==> src/rtl/lcd_pkg.sv <==
// lcd_pkg: shared constants and types for the LCD instruction display.
//   - CPU opcode encoding (LOAD .. DISPLAY)
//   - HD44780 command bytes used by init and refresh
//   - top-level FSM state and per-write phase enums
//   - mnemonic_char(): ASCII for one of the 5 mnemonic positions
package lcd_pkg;

  localparam logic [2:0] OP_LOAD    = 3'b000;
  localparam logic [2:0] OP_ADD     = 3'b001;
  localparam logic [2:0] OP_ADDI    = 3'b010;
  localparam logic [2:0] OP_SUB     = 3'b011;
  localparam logic [2:0] OP_SUBI    = 3'b100;
  localparam logic [2:0] OP_MUL     = 3'b101;
  localparam logic [2:0] OP_CLEAR   = 3'b110;
  localparam logic [2:0] OP_DISPLAY = 3'b111;

  localparam logic [7:0] CMD_FUNC_SET = 8'h38;  // 8-bit bus, 2 lines, 5x8 font
  localparam logic [7:0] CMD_DISP_ON  = 8'h0C;  // display on, cursor off
  localparam logic [7:0] CMD_ENTRY    = 8'h06;  // increment, no shift
  localparam logic [7:0] CMD_CLEAR    = 8'h01;
  localparam logic [7:0] CMD_LINE1    = 8'h80;
  localparam logic [7:0] CMD_LINE2    = 8'hC0;

  localparam logic [7:0] CH_SPACE = 8'h20;
  localparam logic [7:0] CH_ZERO  = 8'h30;

  typedef enum logic [2:0] {
    ST_PWRUP,
    ST_INIT,
    ST_IDLE,
    ST_CONVERT,
    ST_WRITE
  } state_t;

  typedef enum logic [1:0] {
    PH_SETUP,
    PH_EN,
    PH_WAIT
  } phase_t;

  function automatic logic [7:0] mnemonic_char(input logic [2:0] op, input logic [2:0] pos);
    logic [39:0] s;
    logic [7:0]  c;
    case (op)
      OP_LOAD:  s = "LOAD ";
      OP_ADD:   s = "ADD  ";
      OP_ADDI:  s = "ADDI ";
      OP_SUB:   s = "SUB  ";
      OP_SUBI:  s = "SUBI ";
      OP_MUL:   s = "MUL  ";
      OP_CLEAR: s = "CLEAR";
      default:  s = "DISP ";
    endcase
    case (pos)
      3'd0:    c = s[39:32];
      3'd1:    c = s[31:24];
      3'd2:    c = s[23:16];
      3'd3:    c = s[15:8];
      default: c = s[7:0];
    endcase
    return c;
  endfunction

  function automatic logic [7:0] init_cmd(input logic [1:0] idx);
    logic [7:0] c;
    case (idx)
      2'd0:    c = CMD_FUNC_SET;
      2'd1:    c = CMD_DISP_ON;
      2'd2:    c = CMD_ENTRY;
      default: c = CMD_CLEAR;
    endcase
    return c;
  endfunction

endpackage

==> src/rtl/bin2bcd_seq.sv <==
// bin2bcd_seq: sequential double-dabble, 16-bit binary to five BCD digits.
//   clk, reset_n : clock, async active-low reset
//   go           : one-cycle strobe, samples bin
//   bin[15:0]    : magnitude to convert
//   bcd[19:0]    : digits, [19:16] = ten-thousands ... [3:0] = units
//   done         : one-cycle pulse 16 cycles after go (17 cycles inclusive);
//                  bcd is valid from that cycle on until the next go
// The first shift is folded into the load (all digits are zero then, so no
// add-3 correction applies), leaving 15 shift cycles after go.
module bin2bcd_seq (
  input  logic        clk,
  input  logic        reset_n,
  input  logic        go,
  input  logic [15:0] bin,
  output logic [19:0] bcd,
  output logic        done
);

  logic [19:0] bcd_q, bcd_d;
  logic [15:0] sh_q, sh_d;
  logic [3:0]  rem_q, rem_d;
  logic        run_q, run_d;
  logic        done_q, done_d;
  logic [15:0] adj;

  // Before the final shift the value held is at most 32767, so the top digit
  // never reaches 5 and only the low four digits need the add-3 correction.
  generate
    for (genvar gi = 0; gi < 4; gi++) begin : g_adj
      assign adj[4*gi +: 4] = (bcd_q[4*gi +: 4] >= 4'd5) ? bcd_q[4*gi +: 4] + 4'd3
                                                         : bcd_q[4*gi +: 4];
    end
  endgenerate

  always_comb begin
    bcd_d  = bcd_q;
    sh_d   = sh_q;
    rem_d  = rem_q;
    run_d  = run_q;
    done_d = 1'b0;
    if (go) begin
      bcd_d = {19'd0, bin[15]};
      sh_d  = {bin[14:0], 1'b0};
      rem_d = 4'd15;
      run_d = 1'b1;
    end else if (run_q) begin
      bcd_d = {bcd_q[18:16], adj, sh_q[15]};
      sh_d  = {sh_q[14:0], 1'b0};
      rem_d = rem_q - 4'd1;
      if (rem_q == 4'd1) begin
        run_d  = 1'b0;
        done_d = 1'b1;
      end
    end
  end

  always_ff @(posedge clk or negedge reset_n) begin
    if (!reset_n) begin
      bcd_q  <= '0;
      sh_q   <= '0;
      rem_q  <= '0;
      run_q  <= 1'b0;
      done_q <= 1'b0;
    end else begin
      bcd_q  <= bcd_d;
      sh_q   <= sh_d;
      rem_q  <= rem_d;
      run_q  <= run_d;
      done_q <= done_d;
    end
  end

  assign bcd  = bcd_q;
  assign done = done_q;

endmodule

==> src/rtl/lcd_instr_display.sv <==
// lcd_instr_display: drives a 16x2 HD44780 LCD (8-bit, write-only) showing
// the last instruction accepted from the CPU sequencer.
//   clk, reset_n            : clock, async active-low reset
//   start, opcode, reg_idx,
//   value                   : one-cycle request and its fields
//   busy                    : high during init/refresh or with a request pending
//   lcd_data, lcd_rs, lcd_rw,
//   lcd_en, lcd_on, lcd_blon: LCD pins
// Build option: define LCD_SIGNED_EN to show value as two's complement
// ('+'/'-' and magnitude); otherwise unsigned with a blank sign position.
module lcd_instr_display
  import lcd_pkg::*;
#(
  parameter int unsigned PWRUP_CYC = 750000,
  parameter int unsigned EN_CYC    = 16,
  parameter int unsigned SETUP_CYC = 2,
  parameter int unsigned CMD_CYC   = 2500,
  parameter int unsigned CLR_CYC   = 100000
) (
  input  logic        clk,
  input  logic        reset_n,
  input  logic        start,
  input  logic [2:0]  opcode,
  input  logic [3:0]  reg_idx,
  input  logic [15:0] value,
  output logic        busy,
  output logic [7:0]  lcd_data,
  output logic        lcd_rs,
  output logic        lcd_rw,
  output logic        lcd_en,
  output logic        lcd_on,
  output logic        lcd_blon
);

  state_t      state_q, state_d;
  phase_t      phase_q, phase_d;
  logic [5:0]  widx_q, widx_d;     // write index within INIT (0..3) or refresh (0..33)
  logic [31:0] cnt_q, cnt_d;
  logic [2:0]  op_q, op_d;         // fields of the request being displayed
  logic [3:0]  reg_q, reg_d;
  logic [15:0] val_q, val_d;
  logic        pend_q, pend_d;     // single last-wins pending slot
  logic [2:0]  pop_q, pop_d;
  logic [3:0]  preg_q, preg_d;
  logic [15:0] pval_q, pval_d;
  logic        go_q, go_d;
  logic [7:0]  data_q, data_d;
  logic        rs_q, rs_d;
  logic        en_q, en_d;

  logic [31:0] wait_len;
  logic [5:0]  last_idx;
  logic        finish;
  logic [15:0] mag;
  logic [7:0]  sign_ch;
  logic [19:0] bcd;
  logic        bcd_done;

`ifdef LCD_SIGNED_EN
  assign mag     = val_q[15] ? (~val_q + 16'd1) : val_q;
  assign sign_ch = val_q[15] ? 8'h2D : 8'h2B;
`else
  assign mag     = val_q;
  assign sign_ch = CH_SPACE;
`endif

  bin2bcd_seq u_bcd (
    .clk     (clk),
    .reset_n (reset_n),
    .go      (go_q),
    .bin     (mag),
    .bcd     (bcd),
    .done    (bcd_done)
  );

  assign wait_len = (state_q == ST_INIT && widx_q == 6'd3) ? CLR_CYC : CMD_CYC;
  assign last_idx = (state_q == ST_INIT) ? 6'd3 : 6'd33;

  // Main sequencer, write-phase engine and request capture.
  always_comb begin
    state_d = state_q;
    phase_d = phase_q;
    widx_d  = widx_q;
    cnt_d   = cnt_q;
    op_d    = op_q;
    reg_d   = reg_q;
    val_d   = val_q;
    pend_d  = pend_q;
    pop_d   = pop_q;
    preg_d  = preg_q;
    pval_d  = pval_q;
    finish  = 1'b0;

    case (state_q)
      ST_PWRUP: begin
        if (cnt_q == PWRUP_CYC - 1) begin
          state_d = ST_INIT;
          widx_d  = '0;
          phase_d = PH_SETUP;
          cnt_d   = '0;
        end else begin
          cnt_d = cnt_q + 32'd1;
        end
      end
      ST_INIT, ST_WRITE: begin
        cnt_d = cnt_q + 32'd1;
        case (phase_q)
          PH_SETUP: if (cnt_q == SETUP_CYC - 1) begin
            phase_d = PH_EN;
            cnt_d   = '0;
          end
          PH_EN: if (cnt_q == EN_CYC - 1) begin
            phase_d = PH_WAIT;
            cnt_d   = '0;
          end
          default: if (cnt_q == wait_len - 1) begin
            phase_d = PH_SETUP;
            cnt_d   = '0;
            if (widx_q == last_idx) finish = 1'b1;
            else                    widx_d = widx_q + 6'd1;
          end
        endcase
      end
      ST_IDLE: begin
        if (start) begin
          op_d    = opcode;
          reg_d   = reg_idx;
          val_d   = value;
          pend_d  = 1'b0;
          state_d = ST_CONVERT;
        end else if (pend_q) begin
          op_d    = pop_q;
          reg_d   = preg_q;
          val_d   = pval_q;
          pend_d  = 1'b0;
          state_d = ST_CONVERT;
        end
      end
      ST_CONVERT: begin
        if (bcd_done) begin
          state_d = ST_WRITE;
          widx_d  = '0;
          phase_d = PH_SETUP;
          cnt_d   = '0;
        end
      end
      default: state_d = ST_PWRUP;
    endcase

    // End of init or refresh: a pending request skips IDLE entirely.
    if (finish) begin
      if (pend_q) begin
        op_d    = pop_q;
        reg_d   = preg_q;
        val_d   = pval_q;
        pend_d  = 1'b0;
        state_d = ST_CONVERT;
      end else begin
        state_d = ST_IDLE;
      end
    end

    // Requests arriving outside IDLE land in the pending slot; this wins over
    // a same-cycle consume so the newer request is not lost.
    if (start && state_q != ST_IDLE) begin
      pend_d = 1'b1;
      pop_d  = opcode;
      preg_d = reg_idx;
      pval_d = value;
    end
  end

  assign go_d = (state_d == ST_CONVERT) && (state_q != ST_CONVERT);

  // Byte for the write selected by the next state/index; registered so RS and
  // DATA change only when a write's SETUP phase begins.
  always_comb begin
    logic [3:0] pos;
    logic [3:0] ones;
    rs_d   = rs_q;
    data_d = data_q;
    pos    = '0;
    ones   = (reg_q >= 4'd10) ? reg_q - 4'd10 : reg_q;
    if (state_d == ST_INIT) begin
      rs_d   = 1'b0;
      data_d = init_cmd(widx_d[1:0]);
    end else if (state_d == ST_WRITE) begin
      rs_d = 1'b1;
      if (widx_d == 6'd0) begin
        rs_d   = 1'b0;
        data_d = CMD_LINE1;
      end else if (widx_d == 6'd17) begin
        rs_d   = 1'b0;
        data_d = CMD_LINE2;
      end else if (widx_d < 6'd17) begin
        pos = widx_d[3:0] - 4'd1;
        if (pos < 4'd5)                          data_d = mnemonic_char(op_q, pos[2:0]);
        else if (op_q == OP_CLEAR)               data_d = CH_SPACE;
        else if (pos == 4'd6)                    data_d = 8'h52;  // 'R'
        else if (pos == 4'd7)                    data_d = (reg_q >= 4'd10) ? 8'h31 : CH_ZERO;
        else if (pos == 4'd8)                    data_d = CH_ZERO + {4'd0, ones};
        else                                     data_d = CH_SPACE;
      end else begin
        pos = widx_d[3:0] - 4'd2;
        data_d = CH_SPACE;
        if (op_q != OP_CLEAR) begin
          case (pos)
            4'd0:    data_d = 8'h56;  // 'V'
            4'd1:    data_d = 8'h41;  // 'A'
            4'd2:    data_d = 8'h4C;  // 'L'
            4'd4:    data_d = sign_ch;
            4'd5:    data_d = CH_ZERO + {4'd0, bcd[19:16]};
            4'd6:    data_d = CH_ZERO + {4'd0, bcd[15:12]};
            4'd7:    data_d = CH_ZERO + {4'd0, bcd[11:8]};
            4'd8:    data_d = CH_ZERO + {4'd0, bcd[7:4]};
            4'd9:    data_d = CH_ZERO + {4'd0, bcd[3:0]};
            default: data_d = CH_SPACE;
          endcase
        end
      end
    end
  end

  assign en_d = (state_d == ST_INIT || state_d == ST_WRITE) && (phase_d == PH_EN);

  always_ff @(posedge clk or negedge reset_n) begin
    if (!reset_n) begin
      state_q <= ST_PWRUP;
      phase_q <= PH_SETUP;
      widx_q  <= '0;
      cnt_q   <= '0;
      op_q    <= '0;
      reg_q   <= '0;
      val_q   <= '0;
      pend_q  <= 1'b0;
      pop_q   <= '0;
      preg_q  <= '0;
      pval_q  <= '0;
      go_q    <= 1'b0;
      data_q  <= 8'h00;
      rs_q    <= 1'b0;
      en_q    <= 1'b0;
    end else begin
      state_q <= state_d;
      phase_q <= phase_d;
      widx_q  <= widx_d;
      cnt_q   <= cnt_d;
      op_q    <= op_d;
      reg_q   <= reg_d;
      val_q   <= val_d;
      pend_q  <= pend_d;
      pop_q   <= pop_d;
      preg_q  <= preg_d;
      pval_q  <= pval_d;
      go_q    <= go_d;
      data_q  <= data_d;
      rs_q    <= rs_d;
      en_q    <= en_d;
    end
  end

  assign busy     = (state_q != ST_IDLE) || pend_q;
  assign lcd_data = data_q;
  assign lcd_rs   = rs_q;
  assign lcd_en   = en_q;
  assign lcd_rw   = 1'b0;
  assign lcd_on   = 1'b1;
  assign lcd_blon = 1'b1;

endmodule

==> config.mk <==
export PLATFORM = asap7
export DESIGN_NAME = lcd_instr_display
export DESIGN_NICKNAME = d
export VERILOG_FILES = /design/src/rtl/lcd_pkg.sv /design/src/rtl/bin2bcd_seq.sv /design/src/rtl/lcd_instr_display.sv
export SDC_FILE = /design/constraint.sdc
export NUM_CORES = 1
export LEC_CHECK = 0
export CORE_AREA = 1 1 13.6 26.2
export CORNER = BC
export CTS_CLUSTER_SIZE = 8
export DETAILED_ROUTE_END_ITERATION = 10
export DIE_AREA = 0 0 14.6 27.2
export DONT_BUFFER_PORTS = 1
export PLACE_DENSITY = 0.66
export SYNTH_ARGS = -nofsm -noshare
export SYNTH_HDL_FRONTEND = slang
export SYNTH_HIERARCHICAL = 1
export SYNTH_MINIMUM_KEEP_SIZE = 0
export SYNTH_SLANG_ARGS = --single-unit
==> constraint.sdc <==
# times in ps, capacitances in fF
create_clock -name clk -period 350 [get_ports clk]
set_clock_uncertainty 20 [all_clocks]
set_input_delay 87.5 -clock clk [delete_from_list [all_inputs] [get_ports clk]]
set_output_delay 87.5 -clock clk [all_outputs]
set_load 1 [all_outputs]
==> flow_summary.json, run 1 <==
{
  "cts-root-buf": "BUFx8",
  "die_h_um": 27.2,
  "finalNonFillerCells": 1366,
  "wirelength_um": 2750,
  "finalSetupViolCount": 13,
  "crit_slowest_cell": "DFFASRHQNx1",
  "rsz0062_at_grt": "yes",
  "crit_chain": "AND2x2, AND5x2, AND5x2, OAI21x1, AO32x1, NOR3x2, INVx3, BUFx6f, XNOR2x2, AO32x1, AND2x2, OA21x2, OA31x2",
  "port_buffers": 0,
  "fin_crit_sh_pct": 105,
  "num_rows": 93,
  "io_pins": 40,
  "cp-end-kind": "flip-flop",
  "utilization_pct": 50.2,
  "status": "complete, but fails checks",
  "fmax_ghz": 2.73,
  "slew_viol_final": 64,
  "arrival_ps": 390,
  "path_class": "flip-flop to flip-flop",
  "min_period_ps": 366,
  "overflow": 0,
  "die_x_um": 14.6,
  "antenna_cells": 0,
  "cp_top_family": "simple AND/OR/NAND/NOR gates",
  "path_max_fanout": 7,
  "clkLatencyLatePin_ps": 65,
  "cts_max_path_buffers": 2,
  "cp_data_required_time_ps": 374,
  "ys_types": 45,
  "relSlewSlack_pct": -47.2,
  "drt_iter0_drc": 277,
  "cts_tree": "built",
  "vdd_drop_max_uv": 4200,
  "pwr_density_cell_mw_per_mm2": 8220,
  "place_inst": 1308,
  "path_buf_inv": 2,
  "yosys_warnings": 33,
  "clock-sinks": 142,
  "cp-start-kind": "flip-flop",
  "first_pass_iters": 4,
  "viasPerCell": 7.04,
  "num_vias": 9612,
  "cap_violations": 0,
  "dp_hpwl_um": 1970,
  "slowest_delay_ps": 52,
  "place_area_um2": 144,
  "grt_max_degree": 117,
  "setup_ws_ps": -15.9,
  "final_nets": 1193,
  "final-hold-violation-count": 0,
  "violations": "max-slew violations, negative setup slack",
  "track_usage_pct": 8.61,
  "cts_htree_levels": 4,
  "grt_pass1_vias": 8724,
  "yosysSeqAreaShare_pct": 42.6,
  "ant_nets": 0,
  "netlist_area_um2": 126,
  "grt_pass1_wl_um": 4400,
  "gp_congestion": 0.588,
  "drc": 0,
  "synth-main-ff-cell": "DFFASRHQNx1",
  "hold_path_class": "input port to flip-flop",
  "synth.ff_latch_count": 142,
  "synthCells": 915,
  "path_clk_slew_ps": 13,
  "synth.avg_cell_area_um2": 0.138,
  "start_util_pct": 40.2,
  "tightest_slew_ps": 471,
  "p_leak_nw": 99.0,
  "async_flop_share_pct": 100,
  "cts_inserted_buffers": 17,
  "core_area_um2": 315,
  "routedWlPerCell_um": 2.02,
  "area_growth_pct": 25.0,
  "postLayoutCellArea_um2": 158,
  "layout-drive-gt1-share_pct": 31.5,
  "die-area_um2": 397
}
[flip-flops by register name (all words and copies together), names as in the netlist]
name / cells
cnt_q: 32
u_bcd/bcd: 20
mag: 16
pval_q: 16
u_bcd/sh_q: 15
lcd_data: 8
widx_q: 6
preg_q: 4
reg_q: 4
u_bcd/rem_q: 4
op_q: 3
pop_q: 3
state_q: 3
phase_q: 2
go_q: 1
lcd_en: 1
lcd_rs: 1
pend_q: 1
u_bcd/done: 1
u_bcd/run_q: 1
[layout make-up]
| cell class | instances | area [um^2] |
|---|---|---|
| flip-flops and latches | 142 | 53.8 |
| fillers | 1537 | 157 |
| tie cells | 145 | 6.34 |
| inverters | 117 | 5.37 |
| multi-input cells | 599 | 63.9 |
| clock inverters | 15 | 4.48 |
| well taps | 186 | 5.42 |
| clock buffers | 17 | 5.31 |
| repair buffers | 145 | 13.3 |
[Yosys cell counts (2+ instances only)]
master       count  share of area, %
AND2x2          38               2.6
AND3x1          67               4.6
AND4x1          26               2.1
AND5x1          12               1.1
AO21x1          85               5.9
AO21x2           2              0.16
AO221x1          3              0.35
AO222x2         17               2.4
AO22x1           3              0.31
AO32x1          21               1.9
AOI211x1         6              0.83
AOI21x1         12               1.1
AOI22x1          5              0.58
BUFx12f          2              0.42
BUFx2           36               2.1
BUFx3           10              0.69
BUFx6f           5              0.58
DFFASRHQNx1    142                43
INVx1          111               3.8
INVx2            5              0.23
NAND2x1         65               4.5
NAND3x1          3              0.38
NOR2x1          40               2.8
NOR3x1           3              0.38
OA211x2         43               4.0
OA21x2          24               1.9
OA31x2           3              0.52
OAI21x1         12               1.1
OAI22x1          3              0.35
OR2x2           13              0.90
OR3x1           41               2.8
OR4x1           21               1.7
OR5x1            5              0.46
TIEHIx1          2             0.069
XNOR2x2         10               1.3
XOR2x2          10               1.3
[cells in the final DEF, fill, tap and decap left out, drive strengths merged, types with 6 or more instances in the layout]
cell type / instances
AND2: 39
AND3: 67
AND4: 26
AND5: 12
AO21: 87
AO222: 17
AO32: 21
AOI21: 12
AOI211: 6
BUF: 162
CKINVDC: 13
DFFASRHQN: 142
INV: 119
NAND2: 65
NOR2: 41
OA21: 24
OA211: 43
OAI21: 12
OR2: 13
OR3: 41
OR4: 21
TIEHI: 144
XNOR2: 10
XOR2: 10
[path summary, 6_finish.rpt]
check                          start           to  slack [ps]  cells past startpoint
max                        cnt_q[11]  lcd_data[2]         -16                     13
min                         value[9]    pval_q[9]           5                      1
max reg2reg                cnt_q[11]  lcd_data[2]         -16                     13
min reg2reg                   mag[7]       mag[7]          20                      1
max in group asynchronous    reset_n  lcd_data[2]         178                      0
min in group asynchronous    reset_n    cnt_q[20]           9                      0
[layer usage]
metal  part of all wire [%]  track usage, %  wire length, um
M2                       36            19.7              998
M3                       51            17.3             1410
M5                      1.6            2.33               45
M4                       11            2.91              298
M7                        0               0                0
M6                        0               0                0
[logic make-up after synthesis]
family / count (synthesis) / share of synthesized area (%)
AO/OA/AOI/OAI: 242 / 21.8
XOR/XNOR: 20 / 2.54
buffers and inverters: 171 / 8.04
flip-flops: 142 / 42.6
other: 3 / 0.104
AND/OR/NAND/NOR: 337 / 24.9
[stage by stage]
step / hold slack, ps / setup TNS (ps) / setup slack (ps) / total power, mW
final: 4.75 / -116 / -15.9 / 1.30
after global routing: 1.48 / -205 / -22.4 / 1.33
after CTS: 1.75 / -101 / -14.0 / 1.30
after detailed placement: 19.8 / -196 / -23.9 / 0.450
after global placement: 19.5 / -146 / -19.5 / 0.450
after floorplan: 18.0 / -299 / -38.3 / 0.450
[report_power, final]
part	internal [mW]	switching (mW)	total (mW)
clock network	0.485	0.366	0.851
registers	0.399	0.00681	0.406
logic	0.0115	0.0287	0.0403
[what timing repair did]
item / 4_1_cts / 5_1_grt
hold endpoints to repair: 27 / 0
gates resized for setup: 16 / 5
hold buffers: 1 / 0
gates cloned: 1 / 1
pin swaps: 37 / 28
setup endpoints to repair: 14 / 18
setup buffers: 21 / 3
Note: power is estimated with default switching activity, not from simulation.
==> inputs of run 2 (changes only) <==
--- a/config.mk
+++ b/config.mk
@@ -11,9 +11,10 @@
 export DETAILED_ROUTE_END_ITERATION = 10
 export DIE_AREA = 0 0 14.6 27.2
 export DONT_BUFFER_PORTS = 1
-export PLACE_DENSITY = 0.66
+export PLACE_DENSITY = 0.64
 export SYNTH_ARGS = -nofsm -noshare
 export SYNTH_HDL_FRONTEND = slang
 export SYNTH_HIERARCHICAL = 1
 export SYNTH_MINIMUM_KEEP_SIZE = 0
 export SYNTH_SLANG_ARGS = --single-unit
+export TNS_END_PERCENT = 30
==> constraint.sdc (replaced) <==
# times in ps, capacitances in fF
create_clock -name clk -period 374 [get_ports clk]
set_clock_uncertainty 20 [all_clocks]
set_input_delay 93.5 -clock clk [delete_from_list [all_inputs] [get_ports clk]]
set_output_delay 93.5 -clock clk [all_outputs]
set_load 1 [all_outputs]
==> flow_summary.json, run 2 (synthesis gave the netlist of run 1 again) <==
{
  "fin_crit_sh_pct": 101,
  "finalSetupViolCount": 3,
  "tns_ps": -3.73,
  "track_usage_pct": 8.02,
  "r2r_end": "lcd_data[1]",
  "io_pins": 40,
  "cts_max_path_buffers": 2,
  "cp_data_required_time_ps": 405,
  "utilization_pct": 47.7,
  "path_buf_inv": 3,
  "die_h_um": 27.2,
  "wirelength_m2_um": 979,
  "start_util_pct": 40.2,
  "drc": 0,
  "cts_htree_levels": 4,
  "r2r_start": "cnt_q[9]",
  "status": "complete, but fails checks",
  "cts_inserted_buffers": 17,
  "largest_reg_flops": 32,
  "tightest_slew_ps": 208,
  "num_vias": 9436,
  "grt_pass1_wl_um": 4170,
  "route.m3.wl_um": 1360,
  "grt_pass1_vias": 8499,
  "critPathCapture": "lcd_data[1]",
  "cts_tree": "built",
  "cap_violations": 0,
  "dp_hpwl_um": 1850,
  "die_x_um": 14.6,
  "viasPerCell": 7.15,
  "gp_congestion": 0.571,
  "drt_iter0_drc": 271,
  "cp-start-kind": "flip-flop",
  "routed.top_layer": "M5",
  "clock-sinks": 142,
  "arrival_ps": 407,
  "min_period_ps": 376,
  "cp-end-kind": "flip-flop",
  "relSlewSlack_pct": 35.0,
  "fmax_ghz": 2.66,
  "top_register": "cnt_q",
  "num_rows": 93,
  "layout_common_cells": "TIEHIx1 (144), DFFASRHQNx1 (142), INVx1 (110)",
  "layout_commonest_cell": "TIEHIx1",
  "p_leak_nw": 91.1,
  "wirelength_um": 2620,
  "final_nets": 1147,
  "area_growth_pct": 18.7,
  "m4_length_um": 241,
  "path_clk_slew_ps": 10,
  "fillers": 1546,
  "clkLatencyLatePin_ps": 64,
  "crit_chain": "AND4x1, AND5x1, OA22x2, AND3x1, BUFx3, AO21x1, AND2x2, INVx1, BUFx6f, AND3x2, AO222x2, OR3x1, AO221x1, AO32x1",
  "path_depth": 14,
  "cts-root-buf": "BUFx8",
  "setup_ws_ps": -2.15,
  "timing.hold.ws_ps": 2.25,
  "ant_nets": 0,
  "hold_path_class": "input port to async pin",
  "overflow": 0,
  "rsz0062_at_grt": "yes",
  "port_buffers": 0,
  "violations": "negative setup slack",
  "slowest_delay_ps": 49,
  "slew_viol_final": 0,
  "pwr_density_cell_mw_per_mm2": 7830,
  "crit_start": "cnt_q[9]",
  "grt_max_degree": 143,
  "vdd_drop_max_uv": 3980,
  "path_class": "flip-flop to flip-flop",
  "antenna_cells": 0,
  "final-hold-violation-count": 0,
  "die-area_um2": 397,
  "core_area_um2": 315,
  "layout-drive-gt1-share_pct": 27.6,
  "routedWlPerCell_um": 1.99,
  "rrSetupSlack_ps": -2,
  "cp_top_family": "simple AND/OR/NAND/NOR gates",
  "rr_worst_depth": 14,
  "first_pass_iters": 4,
  "crit_slowest_cell": "DFFASRHQNx1",
  "finalPower_mw": 1.17,
  "path_max_fanout": 18
}
## run 2: what timing repair did
action	CTS	global route
resized for setup	6	10
endpoints found under the setup margin	6	10
pin swaps	4	22
hold buffers	0	1
hold endpoints to repair	0	19
cloned	0	2
setup buffers	4	14
## run 2: area by class of cell
cell class	instances	area (um^2)	area share, %
multi-input combinational	599	62.9	42.0
clock buffer	20	6.01	4.01
timing repair buffer	99	9.13	6.09
inverter	117	5.34	3.56
sequential	142	53.8	35.9
tap	186	5.42	3.62
tie	145	6.34	4.23
clock inverter	11	0.962	0.642
## run 2: worst min-delay path by stage
stage               cells past startpoint   endpoint  slack, ps  startpoint
global route                            0  cnt_q[30]          2     reset_n
global placement                        1     mag[2]         19   pval_q[2]
floorplan                               1    mag[11]         18     mag[11]
detailed placement                      1     mag[9]         20      mag[9]
finish                                  0  cnt_q[30]          2     reset_n
CTS                                     0  cnt_q[31]          2     reset_n
## run 2: through the flow
step | cells | setup WS [ps] | area, um^2
finish | 1319 | -2.15 | 150
global route | 1319 | -7.43 | 150
CTS | 1302 | 0.964 | 148
detailed placement | 1267 | 0.0755 | 140
global placement | 1267 | 0.709 | 140
floorplan | 1057 | -14.5 | 133
## run 2: metal layers
metal,track usage (%),up-vias
M1,-,3515
M2,18.6,5303
M3,16.4,584
M4,2.40,34
M5,1.82,0
M6,0,0
M7,0,-
## run 2: where the power goes
part | switching [mW] | total (mW) | internal, mW
clock network | 0.278 | 0.758 | 0.480
registers | 0.00645 | 0.380 | 0.374
logic | 0.0263 | 0.0370 | 0.0106
==> inputs of run 3 (changes only) <==
--- a/config.mk
+++ b/config.mk
@@ -5,16 +5,15 @@
 export SDC_FILE = /design/constraint.sdc
 export NUM_CORES = 1
 export LEC_CHECK = 0
-export CORE_AREA = 1 1 13.6 26.2
+export CAP_MARGIN = 20
+export CORE_AREA = 1 1 13.7 26.5
 export CORNER = BC
 export CTS_CLUSTER_SIZE = 8
 export DETAILED_ROUTE_END_ITERATION = 10
-export DIE_AREA = 0 0 14.6 27.2
+export DIE_AREA = 0 0 14.7 27.5
 export DONT_BUFFER_PORTS = 1
 export PLACE_DENSITY = 0.64
 export SYNTH_ARGS = -nofsm -noshare
 export SYNTH_HDL_FRONTEND = slang
-export SYNTH_HIERARCHICAL = 1
-export SYNTH_MINIMUM_KEEP_SIZE = 0
 export SYNTH_SLANG_ARGS = --single-unit
 export TNS_END_PERCENT = 30
==> flow_summary.json, run 3 <==
{
  "r2r_end": "lcd_data[0]",
  "netlist_area_um2": 130,
  "synth_most_common_cell": "DFFASRHQNx1",
  "route.m3.wl_um": 1340,
  "cp_data_required_time_ps": 407,
  "overflow": 0,
  "setup_ws_ps": 4.70,
  "slew_viol_final": 22,
  "synth_area_leaders": "DFFASRHQNx1 (41%), NAND2x1 (5.6%), AO21x1 (5.2%)",
  "violations": "max-slew violations",
  "track_usage_pct": 7.89,
  "ys_types": 40,
  "ff_latch_area_um2": 53.8,
  "yosys-top-cells-count": "DFFASRHQNx1 (142), INVx1 (98), NAND2x1 (83), AO21x1 (77), AND3x1 (68)",
  "yosysSeqAreaShare_pct": 41.4,
  "r2r_start": "cnt_q[3]",
  "fillers": 1584,
  "switching_share_pct": 28.3,
  "clock-sinks": 142,
  "rr_worst_depth": 14,
  "final-hold-violation-count": 0,
  "yosys_warnings": 1,
  "yosys.area_share.adder_pct": 0.101,
  "die_x_um": 14.7,
  "m4_length_um": 231,
  "p_int_uw": 846,
  "synth_xor_area_share_pct": 2.34,
  "dpl_worst_slack_ps": 2.84,
  "hold_path_class": "input port to async pin",
  "antenna_cells": 0,
  "start_util_pct": 40.6,
  "crit_slowest_cell": "DFFASRHQNx1",
  "path_class": "flip-flop to flip-flop",
  "cp-end-kind": "flip-flop",
  "vdd_drop_max_uv": 3860,
  "status": "complete, but fails checks",
  "tightest_slew_ps": 326,
  "arrival_ps": 403,
  "relSlewSlack_pct": -1.91,
  "grt_pass1_wl_um": 4200,
  "clkPwrFrac_pct": 64.7,
  "fin_crit_sh_pct": 98.7,
  "comb_power_share_pct": 3.0,
  "finalNonFillerCells": 1322,
  "synth-main-ff-cell": "DFFASRHQNx1",
  "grt_pass1_vias": 8516,
  "routedWlPerCell_um": 1.95,
  "clkLatencyLatePin_ps": 64,
  "min_period_ps": 369,
  "layout_common_cells": "TIEHIx1 (144), DFFASRHQNx1 (142), INVx1 (96)",
  "die_h_um": 27.5,
  "rrSetupSlack_ps": 5,
  "synth_area_leader_cell": "DFFASRHQNx1",
  "power.switching_uw": 334,
  "cts_max_path_buffers": 2,
  "multi_input_area_um2": 66.9,
  "wirelength_m2_um": 971,
  "die-area_um2": 404,
  "path_max_fanout": 6,
  "async_flop_share_pct": 100,
  "wirelength_um": 2580,
  "p_leak_nw": 88.1,
  "crit_chain": "BUFx3, AND2x2, AND5x1, OA21x2, AO32x1, AO32x1, AOI21x1, BUFx6f, BUFx3, AND2x2, OA211x2, OR3x1, AO21x1, AO221x1",
  "core_area_um2": 321,
  "synth_compound_area_share_pct": 22.5,
  "cp-start-kind": "flip-flop",
  "dp_hpwl_um": 1810,
  "drc": 0,
  "cts_tree": "built",
  "synthCells": 954,
  "cts_htree_levels": 4,
  "cts-root-buf": "BUFx8",
  "viasPerCell": 7.04,
  "cp_top_family": "compound AO/OA/AOI/OAI gates",
  "io_pins": 40,
  "place_inst": 1276,
  "first_pass_iters": 4,
  "final_nets": 1147,
  "cap_violations": 0,
  "grt_max_degree": 143,
  "synth.ff_latch_count": 142,
  "largest_reg_flops": 32,
  "cts_inserted_buffers": 17,
  "num_vias": 9310,
  "synth_top_area_share_pct": 41.4,
  "synth.avg_cell_area_um2": 0.136,
  "layout_commonest_cell": "TIEHIx1",
  "crit_start": "cnt_q[3]",
  "gp_congestion": 0.558,
  "path_buf_inv": 3,
  "top_register": "cnt_q",
  "drt_iter0_drc": 259,
  "slowest_delay_ps": 51,
  "pwr_density_cell_mw_per_mm2": 7780,
  "finalSetupViolCount": 0,
  "yosys.area_share.simple_pct": 26.3,
  "power_frac_seq_pct": 32.4,
  "port_buffers": 0,
  "synth_comb_area_leader": "simple AND/OR/NAND/NOR gates",
  "layout-drive-gt1-share_pct": 23.5,
  "path_clk_slew_ps": 10,
  "rsz0062_at_grt": "yes",
  "cts_hold_buf": 0,
  "area_growth_pct": 16.7,
  "num_rows": 94,
  "ant_nets": 0,
  "fmax_ghz": 2.71,
  "utilization_pct": 47.3
}
run 3: cell types whose count changed in the layout (fill, tap and decap cells not counted), moves of 7 or more:
cell / previous run / this run
AO221x1: 3 / 31
OA211x2: 43 / 20
BUFx3: 88 / 69
NAND2x1: 65 / 82
AO222x2: 17 / 1
NOR2x1: 38 / 54
AND2x2: 38 / 53
INVx1: 110 / 96
OA21x2: 24 / 35
AO21x1: 85 / 77
OR4x1: 21 / 13
OAI21x1: 12 / 19
run 3: routing by layer:
layer  GRT usage [%]  share of wire (%)
M5              1.80                1.4
M7                 0                  0
M3              16.0                 52
M4              2.46                9.0
M2              18.3                 38
M6                 0                  0
run 3: how the worst max path moves through the flow:
stage / end / slack (ps) / cells after the start
after global placement: cnt_q[31] / 2 / 11
after floorplan: cnt_q[31] / -35 / 14
after CTS: lcd_data[6] / -0.03 / 13
after detailed placement: cnt_q[31] / 3 / 11
final: lcd_data[0] / 5 / 14
after global routing: lcd_data[6] / -3 / 13
run 3: power groups by stage:
stage / sequential (mW) / clock [mW] / combinational [mW]
after floorplan: 0.388 / 0 / 0.0361
after global placement: 0.389 / 0 / 0.0340
after detailed placement: 0.389 / 0 / 0.0343
after CTS: 0.381 / 0.772 / 0.0346
after global routing: 0.382 / 0.792 / 0.0379
final: 0.382 / 0.763 / 0.0353
run 3: final cells by class:
type	count	area share, %
multi-input combinational	643	44.0
sequential	142	35.5
timing repair buffer	73	4.36
tie	145	4.18
clock buffer	18	3.65
tap	188	3.61
inverter	99	2.88
clock inverter	14	1.81
run 3: logic make-up (layout without fill, tap and decap cells):
kind of cell / after synthesis / after routing
compound gates: 250 / 250
xor+xnor: 19 / 19
fa+ha+maj: 1 / 1
buf+inv: 167 / 204
flops: 142 / 142
other cells: 2 / 145
simple gates: 373 / 373
run 3: what timing repair did:
| item | in CTS | in global routing |
|---|---|---|
| resized for setup | 1 | 8 |
| endpoints found under the setup margin | 6 | 8 |
| cloned | 0 | 1 |
| setup buffers | 1 | 12 |
| pin swaps | 1 | 15 |
run 3: per-stage QoR:
step	setup TNS [ps]	area, um^2	power [mW]	hold WS, ps
final	0	152	1.18	6.47
after global routing	-5.65	152	1.21	3.14
after CTS	-0.0276	150	1.19	3.90
after detailed placement	0	142	0.424	21.9
after global placement	0	142	0.423	21.3
after floorplan	-74.0	136	0.425	20.3
